===== config.mk =====
export PLATFORM = asap7
export DESIGN_NAME = nn_stream_accum
export DESIGN_NICKNAME = d
export VERILOG_FILES = /design/src/rtl/nn_pkg.sv /design/src/rtl/nn_sat_adder.sv /design/src/rtl/nn_stream_accum.sv
export SDC_FILE = /design/constraint.sdc
export NUM_CORES = 1
export LEC_CHECK = 0
export ABC_CLOCK_PERIOD_IN_PS = 850
export BUFFER_PORTS_ARGS = -buffer_cell BUFx2_ASAP7_75t_R
export CELL_PAD_IN_SITES_DETAIL_PLACEMENT = 1
export CELL_PAD_IN_SITES_GLOBAL_PLACEMENT = 2
export CORE_ASPECT_RATIO = 0.9
export CORE_MARGIN = 1
export CORE_UTILIZATION = 41
export CORNER = BC
export DETAILED_ROUTE_END_ITERATION = 8
export GPL_ROUTABILITY_DRIVEN = 0
export PLACE_DENSITY_LB_ADDON = 0.3
export SLEW_MARGIN = 25
export SYNTH_ARGS = -nofsm -noshare
export SYNTH_HDL_FRONTEND = slang
export SYNTH_HIERARCHICAL = 1
export SYNTH_MINIMUM_KEEP_SIZE = 0
export SYNTH_SLANG_ARGS = --single-unit

===== constraint.sdc =====
# times in ps, capacitances in fF
create_clock -name clk -period 850 [get_ports clk]
set_clock_uncertainty 20 [all_clocks]
set_input_delay 0 -clock clk [delete_from_list [all_inputs] [get_ports clk]]
set_output_delay 0 -clock clk [all_outputs]
set_load 1 [all_outputs]

===== src/rtl/nn_pkg.sv =====
// Shared definitions for the neuron datapath: default widths, accumulator
// state encoding and the operand sign/zero-extension helper.
package nn_pkg;

   // Default widths shared with the rest of the network
   localparam int NN_IN_W  = 18;
   localparam int NN_OUT_W = 24;

   // Widest operand the extension helper supports
   localparam int EXT_MAX_W = 64;

   // Accumulator state encoding
   localparam logic [1:0] ST_IDLE = 2'd0;
   localparam logic [1:0] ST_ACC  = 2'd1;
   localparam logic [1:0] ST_OUT  = 2'd2;

   typedef enum logic [1:0] {
      IDLE = ST_IDLE,
      ACC  = ST_ACC,
      OUT  = ST_OUT
   } state_t;

   // Extend the low in_w bits of raw to EXT_MAX_W bits, replicating the
   // operand sign bit when is_signed is set and filling with zeros otherwise.
   function automatic logic [EXT_MAX_W-1:0] ext_operand(
      input logic [EXT_MAX_W-1:0] raw,
      input int                   in_w,
      input bit                   is_signed
   );
      logic [EXT_MAX_W-1:0] keep;
      logic [EXT_MAX_W-1:0] low;
      logic                 fill;
      keep = (EXT_MAX_W'(1) << in_w) - EXT_MAX_W'(1);
      low  = raw & keep;
      fill = is_signed && ((low & ~(keep >> 1)) != '0);
      return fill ? (low | ~keep) : low;
   endfunction

endpackage


===== src/rtl/nn_sat_adder.sv =====
// Combinational W-bit adder with overflow flag. With NN_ACCUM_SATURATE_EN
// defined the result clamps to the representable extreme on overflow;
// otherwise it wraps modulo 2^W.
module nn_sat_adder
   import nn_pkg::*;
#(
   parameter int W      = NN_OUT_W,
   parameter int SIGNED = 1
) (
   input  logic [W-1:0] a,
   input  logic [W-1:0] b,
   output logic [W-1:0] sum,
   output logic         ovf
);

   logic [W:0] raw;

   assign raw = {1'b0, a} + {1'b0, b};

   // Overflow rule depends on operand interpretation
   generate
      if (SIGNED != 0) begin : g_ovf_signed
         assign ovf = (a[W-1] == b[W-1]) && (raw[W-1] != a[W-1]);
      end else begin : g_ovf_unsigned
         assign ovf = raw[W];
      end
   endgenerate

`ifdef NN_ACCUM_SATURATE_EN
   logic [W-1:0] clamp;

   // On signed overflow both operands share a sign, so a's sign picks the rail
   generate
      if (SIGNED != 0) begin : g_clamp_signed
         assign clamp = a[W-1] ? {1'b1, {(W-1){1'b0}}} : {1'b0, {(W-1){1'b1}}};
      end else begin : g_clamp_unsigned
         assign clamp = {W{1'b1}};
      end
   endgenerate

   assign sum = ovf ? clamp : raw[W-1:0];
`else
   assign sum = raw[W-1:0];
`endif

endmodule


===== src/rtl/nn_stream_accum.sv =====
// Streaming packet accumulator: sums IN_W-bit operand beats into one OUT_W-bit
// result per packet, reporting beat count, sticky overflow and forced close.
// Optional build macro: NN_ACCUM_SATURATE_EN (clamp instead of wrap).
module nn_stream_accum
   import nn_pkg::*;
#(
   parameter int IN_W      = NN_IN_W,
   parameter int OUT_W     = NN_OUT_W,
   parameter int MAX_TERMS = 64,
   parameter int SIGNED    = 1,
   localparam int CNT_W    = $clog2(MAX_TERMS + 1)
) (
   input  logic             clk,
   input  logic             rst,
   input  logic             in_valid,
   output logic             in_ready,
   input  logic [IN_W-1:0]  in_data,
   input  logic             in_last,
   output logic             out_valid,
   input  logic             out_ready,
   output logic [OUT_W-1:0] out_data,
   output logic [CNT_W-1:0] out_count,
   output logic             out_ovf,
   output logic             out_forced
);

   localparam logic [CNT_W-1:0] MAX_CNT = CNT_W'(MAX_TERMS);

   // Reject configurations the datapath cannot represent
   generate
      if (OUT_W < IN_W + 1) begin : g_bad_out_w
         $error("nn_stream_accum: OUT_W must be at least IN_W+1");
      end
      if (OUT_W > EXT_MAX_W) begin : g_too_wide
         $error("nn_stream_accum: OUT_W exceeds the extension helper width");
      end
      if (MAX_TERMS < 1) begin : g_bad_terms
         $error("nn_stream_accum: MAX_TERMS must be at least 1");
      end
   endgenerate

   state_t           state, state_next;
   logic [OUT_W-1:0] sum_reg, sum_next;
   logic [CNT_W-1:0] cnt_reg, cnt_next;
   logic             ovf_reg, ovf_next;
   logic             forced_reg, forced_next;

   logic [EXT_MAX_W-1:0] ext_full;
   logic [OUT_W-1:0]     operand;
   logic [OUT_W-1:0]     add_sum;
   logic                 add_ovf;
   logic [CNT_W-1:0]     cnt_inc;

   assign ext_full = ext_operand({{(EXT_MAX_W-IN_W){1'b0}}, in_data}, IN_W, SIGNED != 0);
   assign operand  = ext_full[OUT_W-1:0];
   assign cnt_inc  = cnt_reg + CNT_W'(1);

   nn_sat_adder #(
      .W      (OUT_W),
      .SIGNED (SIGNED)
   ) u_adder (
      .a   (sum_reg),
      .b   (operand),
      .sum (add_sum),
      .ovf (add_ovf)
   );

   // State and packet registers; reset discards any partial packet
   always_ff @(posedge clk or posedge rst) begin
      if (rst) begin
         state      <= IDLE;
         sum_reg    <= '0;
         cnt_reg    <= '0;
         ovf_reg    <= 1'b0;
         forced_reg <= 1'b0;
      end else begin
         state      <= state_next;
         sum_reg    <= sum_next;
         cnt_reg    <= cnt_next;
         ovf_reg    <= ovf_next;
         forced_reg <= forced_next;
      end
   end

   // Next-state and packet update; in IDLE/ACC a transfer is just in_valid
   always_comb begin
      state_next  = state;
      sum_next    = sum_reg;
      cnt_next    = cnt_reg;
      ovf_next    = ovf_reg;
      forced_next = forced_reg;
      case (state)
         IDLE: begin
            if (in_valid) begin
               sum_next    = operand;
               cnt_next    = CNT_W'(1);
               ovf_next    = 1'b0;
               forced_next = 1'b0;
               if (in_last || (MAX_TERMS == 1)) begin
                  state_next  = OUT;
                  forced_next = !in_last;
               end else begin
                  state_next = ACC;
               end
            end
         end
         ACC: begin
            if (in_valid) begin
               sum_next = add_sum;
               cnt_next = cnt_inc;
               ovf_next = ovf_reg | add_ovf;
               if (in_last) begin
                  state_next = OUT;
               end else if (cnt_inc == MAX_CNT) begin
                  state_next  = OUT;
                  forced_next = 1'b1;
               end
            end
         end
         OUT: begin
            if (out_ready) begin
               state_next = IDLE;
            end
         end
         default: state_next = IDLE;
      endcase
   end

   // in_ready is held low while reset is asserted so every output reads 0
   assign in_ready   = (state != OUT) && !rst;
   assign out_valid  = (state == OUT);
   assign out_data   = sum_reg;
   assign out_count  = cnt_reg;
   assign out_ovf    = ovf_reg;
   assign out_forced = forced_reg;

endmodule


==> out/metrics.cfg, run 1 <==
[outcome]
status=complete, no violations

[critical_path]
cp_data_arrival_time_ps=345
crit_fanout=6
worstSetupPathType=flip-flop to flip-flop
cp.required_ps=860
worstSetupStartpointType=flip-flop
cp-end-kind=flip-flop

[power]
ir_drop_uv=1610
power_density_nw_per_um2=7210
power.leakage_nw=39.3

[global_routing]
grt_start_max_net_pins=53
grt_pass1_vias=4324
grt_pass1_wl_mm=2.09
globalRouteOverflowTotal=0
grtUsageTotal=0.0889

[die]
initial_core_util=0.417
num_rows=40
ios=58
core_um2=131
die_area_um2=183
die_h_um=12.9
die_w_um=14.1

[sta]
final.setup.worst_slack_ps=515
fin_crit_ps=335
setup_viol=0
fin_crit_sh=0.394
worstMarginPinSlew_ps=137
max_freq_ghz=2.99
slew_headroom=0.572
rsz0062_at_grt=false
maxSlewViolCount=0
hold_violations=0
finalSetupTns_ps=0
fin_hold_ws_ps=0.402

[layout]
antennaDiodeCount=0
drive_above_1_share=0.506
post-route-util=0.511
fin_cells=661
fillerInstances=972
nets=604
area_growth_pct=22.6

[detailed_routing]
post_drt_wl_per_cell_um=1.93
dr.pass1.iters=4
wirelength_mm=1.28
drtIter0Drc=123
viasPerCell=6.78
num_vias=4482
drc_errors=0
antenna_left=0

[clock_network]
clock_latency_ps=45
cts_tree=done
cts-root-buf=BUFx4
cts_made_buffers=5
clkSinkCount=35
clock_path_buffers=2
clkSlewWorstSetupHoldPaths_ps=20
htree_levels=2

[synth]
async_flop_share=1.00
synth_common_cells=INVx1, DFFASRHQNx1, OA211x2, AND2x2, AOI21x1
synth_cell_type_count=46
yosysTopAreaCellShare=0.244
yosysSeqAreaShare=0.244
synth_area_um2=54.4
post-synth-top-count-cell=INVx1
synthCells=429
ys_top_cells_by_area=DFFASRHQNx1, XOR2x2, OA211x2
yosysTopAreaCell=DFFASRHQNx1
ys_warn_count=33
ys_ff_latch=35
syn_avg_cell_area_um2=0.127
synthFlopType=DFFASRHQNx1

[place]
dp_cells=584
dp_hpwl_um=886
pre_cts_ws_ps=518
portBuffers=57

[run]
cap_violations=0

[hold_path]
hold_path.class=primary input to async pin

-- power breakdown --
| group | total (mW) | internal [mW] | switching, mW |
|---|---|---|---|
| Combinational | 0.335 | 0.176 | 0.159 |
| Clock | 0.0503 | 0.0236 | 0.0266 |
| Sequential | 0.0959 | 0.0805 | 0.0154 |
| Total | 0.481 | 0.280 | 0.201 |
-- sequential cells by signal (all words and copies together), names as in the netlist --
register,flops
out_count,7
state,2
out_forced,1
out_ovf,1
out_data,24
-- kinds of logic after synthesis --
logic type      Yosys count  share of synthesized area
xor+xnor                 45                      0.134
buf+inv                  86                     0.0879
flops                    35                      0.244
simple gates            114                      0.203
compound gates          126                      0.276
other cells               1                   0.000804
fa+ha+maj                22                     0.0544
-- worst max-delay path, stage by stage (launching register included) --
cell and delay (ps):
DFFASRHQNx1 46, INVx1 15, AND2x2 20, FAx1 22, INVx1 11, MAJx2 21
MAJx2 22, AO32x1 31, OAI21x1 26, OA21x2 24, XOR2x2 24, INVx1 5
OA211x2 22, AOI21x1 9
-- cells in the final DEF (no fill, tap or decap), types with 3 or more instances in the layout --
cell type and instances:
AOI21x1 29, BUFx2 126, TIEHIx1 35, XNOR2x1 4, OR4x1 3, AND4x1 4
NAND2x1 25, BUFx4 5, XOR2x2 27, OR2x2 11, XNOR2x2 12, OR5x1 3
DFFASRHQNx1 35, NAND3x1 4, OAI21x1 5, MAJx2 21, INVx1 67, AND3x1 13
AOI211x1 4, AO21x1 24, OR3x1 5, NOR2x1 7, AO221x1 11, OA211x2 30
AND2x2 29, OA21x2 12
-- layout make-up --
type / count / area [um2] / share of cell area
clock buffers: 6 / 0.744 / 0.0111
clock inverters: 2 / 0.175 / 0.00262
inverters: 69 / 3.05 / 0.0457
multi-input cells: 307 / 36.3 / 0.545
flip-flops and latches: 35 / 13.3 / 0.199
well taps: 80 / 2.33 / 0.0350
tie cells: 35 / 1.53 / 0.0230
repair buffers: 127 / 9.27 / 0.139
-- what timing repair did --
item                                    CTS  global route
resized for setup                         0             0
endpoints found under the setup margin    0             0
setup buffers                             0             0
hold buffers                             66             3
endpoints found under the hold margin    31            35
-- routing by layer --
metal,vias to the layer above,GRT usage,wire length [um]
M1,1726,-,-
M2,2545,0.203,518
M3,173,0.184,639
M4,38,0.0265,88
M5,0,0.0196,31
M6,0,0,0
M7,-,0,0
-- worst paths after layout --
kind                              startpoint  cells past startpoint           end  slack (ps)
worst min-delay path                     rst                      5      state[1]         0.4
worst min register to register  out_data[22]                      1  out_data[22]          19
max in group asynchronous                rst                      5   out_data[5]         776
min in group clk                 in_data[13]                      7  out_data[13]           1
worst max register to register   out_data[0]                     13  out_data[22]         515
worst max-delay path             out_data[0]                     13  out_data[22]         515
-- metrics by stage --
| stage | area [um2] | power [mW] |
|---|---|---|
| detailed placement | 60.7 | 0.425 |
| global placement | 60.7 | 0.422 |
| floorplan | 55.9 | 0.377 |
| finish | 66.7 | 0.481 |
| global route | 66.7 | 0.502 |
| CTS | 66.5 | 0.483 |
Note: power is estimated with default switching activity, not from simulation.
==> run 2, diff against run 1 <==
--- a/config.mk
+++ b/config.mk
@@ -5,13 +5,13 @@
 export SDC_FILE = /design/constraint.sdc
 export NUM_CORES = 1
 export LEC_CHECK = 0
-export ABC_CLOCK_PERIOD_IN_PS = 850
+export ABC_CLOCK_PERIOD_IN_PS = 350
 export BUFFER_PORTS_ARGS = -buffer_cell BUFx2_ASAP7_75t_R
 export CELL_PAD_IN_SITES_DETAIL_PLACEMENT = 1
 export CELL_PAD_IN_SITES_GLOBAL_PLACEMENT = 2
 export CORE_ASPECT_RATIO = 0.9
 export CORE_MARGIN = 1
-export CORE_UTILIZATION = 41
+export CORE_UTILIZATION = 38
 export CORNER = BC
 export DETAILED_ROUTE_END_ITERATION = 8
 export GPL_ROUTABILITY_DRIVEN = 0
==> constraint.sdc (replaced) <==
# times in ps, capacitances in fF
create_clock -name clk -period 350 [get_ports clk]
set_clock_uncertainty 20 [all_clocks]
set_input_delay 0 -clock clk [delete_from_list [all_inputs] [get_ports clk]]
set_output_delay 0 -clock clk [all_outputs]
set_load 1 [all_outputs]
==> run 2 against run 1 <==
Against the previous run:
- global-route usage decreased by 0.56 points
- sequential cell count stayed put
- sequential share of layout area about the same
- maximum frequency fell by 0.15%
- hold slack got worse by 0.18 ps
- core utilization fell by 3.2 points
- clock-buffer cell count decreased by 1
- power rose by 140%
- critical endpoint unchanged
==> out/metrics.cfg, run 2 (synthesized netlist as in run 1, its figures left out) <==
[run]
cap_violations=0  ; unchanged

[layout]
largest_register_ffs=24  ; unchanged
nets=605  ; +0.17%
final_cell_mix=BUFx2, INVx1, DFFASRHQNx1, TIEHIx1, OA211x2
fin_cells=664  ; +0.45%
area_growth_pct=22.5  ; about the same
drive_above_1_share=0.507  ; +0.000849
final_area_um2=66.7  ; about the same
final_common_cell=BUFx2
antennaDiodeCount=0  ; unchanged

[sta]
setup_viol=0  ; unchanged
worstMarginPinSlew_ps=136  ; -1.30 ps
hold_violations=0  ; unchanged
fin_crit_ps=335  ; +0.500 ps
maxSlewViolCount=0  ; unchanged
rsz0062_at_grt=false
max_freq_ghz=2.98  ; -0.15%
slew_headroom=0.576  ; +0.00405
finalSetupTns_ps=0  ; unchanged
fin_crit_sh=0.958  ; +0.564

[place]
dp_hpwl_um=918  ; +3.6%
dp_cells=588  ; +0.68%
portBuffers=57  ; unchanged
placedInstanceArea_um2=61.0  ; +0.38%

[die]
core_um2=139  ; +6.6%
num_rows=41  ; +2.5%
ios=58  ; unchanged
die_h_um=13.4  ; +3.3%
die_w_um=14.6  ; +3.3%
die_area_um2=195  ; +6.7%
initial_core_util=0.391  ; -0.0259

[power]
power.leakage_nw=39.2  ; -0.25%
ir_drop_uv=3960  ; +150%
power_density_nw_per_um2=17200  ; +140%

[detailed_routing]
viasPerCell=6.72  ; -0.87%
drc_errors=0  ; unchanged
num_vias=4463  ; -0.42%
wirelength_mm=1.31  ; +2.2%
drtIter0Drc=87  ; -29%
post_drt_wl_per_cell_um=1.97  ; +1.7%
dr.pass1.iters=3  ; -1
antenna_left=0  ; unchanged

[clock_network]
clock_path_buffers=2  ; unchanged
htree_levels=2  ; unchanged
holdBufCountCts=65  ; -1.5%
cts_tree=done
cts_made_buffers=5  ; unchanged
clkSinkCount=35  ; unchanged
clkSlewWorstSetupHoldPaths_ps=18  ; about the same
cts_resized=0  ; unchanged
clock_latency_ps=45  ; about the same
cts-root-buf=BUFx4
post-cts-setup-buffers=0  ; unchanged

[critical_path]
cp_data_arrival_time_ps=346  ; about the same
reg2reg_depth=13  ; unchanged
worstSetupPathType=flip-flop to flip-flop
crit_fanout=6  ; unchanged
cp.required_ps=360  ; -500 ps
rr_endpoint=out_data[22]
cp-end-kind=flip-flop
r2r-start=out_data[0]
r2r_setup_slack_ps=15  ; -501 ps
worstSetupStartpointType=flip-flop

[hold_path]
hold_path.class=primary input to async pin

[global_routing]
globalRouteOverflowTotal=0  ; unchanged
grt_pass1_vias=4306  ; -0.42%
grt_start_max_net_pins=36  ; -32%
grtUsageTotal=0.0833  ; -0.00559
grt_pass1_wl_mm=2.11  ; +1.0%

[outcome]
status=complete, no violations

run 2: worst max path at each step:
stage | from | endpoint | slack, ps
final | out_data[0] | out_data[22] | 15
after global routing | out_data[0] | out_data[22] | 3
after CTS | out_data[0] | out_data[22] | 15
after detailed placement | out_data[0] | out_data[22] | 19
after global placement | out_data[0] | out_data[22] | 21
after floorplan | out_data[0] | out_data[22] | 31
run 2: layer usage:
metal,GRT usage,vias up,wire length (um)
M5,0.0195,2,36
M4,0.0217,45,71
M1,-,1728,-
M6,0,0,0
M7,0,-,0
M3,0.174,162,658
M2,0.189,2526,539
run 2: through the flow:
stage | worst slack [ps] | utilization | total power, mW | hold WS (ps)
after floorplan | 31.0 | - | 0.915 | -13.9
after global placement | 20.6 | 0.438 | 1.03 | 7.08
after detailed placement | 18.8 | 0.438 | 1.03 | 7.52
after CTS | 15.2 | 0.477 | 1.16 | 1.16
after global routing | 2.71 | 0.479 | 1.20 | 2.60
final | 14.8 | 0.479 | 1.15 | 0.224
run 2: cell type report:
type                       count  area [um2]
clock inverter                 3       0.233
fill                        1002        72.6
tie                           35        1.53
timing repair buffer         128        9.37
clock buffer                   5       0.510
multi-input combinational    307        36.3
inverter                      69        3.05
sequential                    35        13.3
tap                           82        2.39
run 2: report_power, final:
part | switching (mW) | internal [mW]
clock | 0.0632 | 0.0392
sequential | 0.0382 | 0.196
combinational | 0.386 | 0.427
run 2: worst max-delay path: stages (launching register included):
cell         delay, ps
DFFASRHQNx1         47
INVx1               16
AND2x2              20
FAx1                20
INVx1               12
MAJx2               22
MAJx2               22
AO32x1              31
OAI21x1             25
OA21x2              24
XOR2x2              24
INVx1                5
OA211x2             22
AOI21x1              9
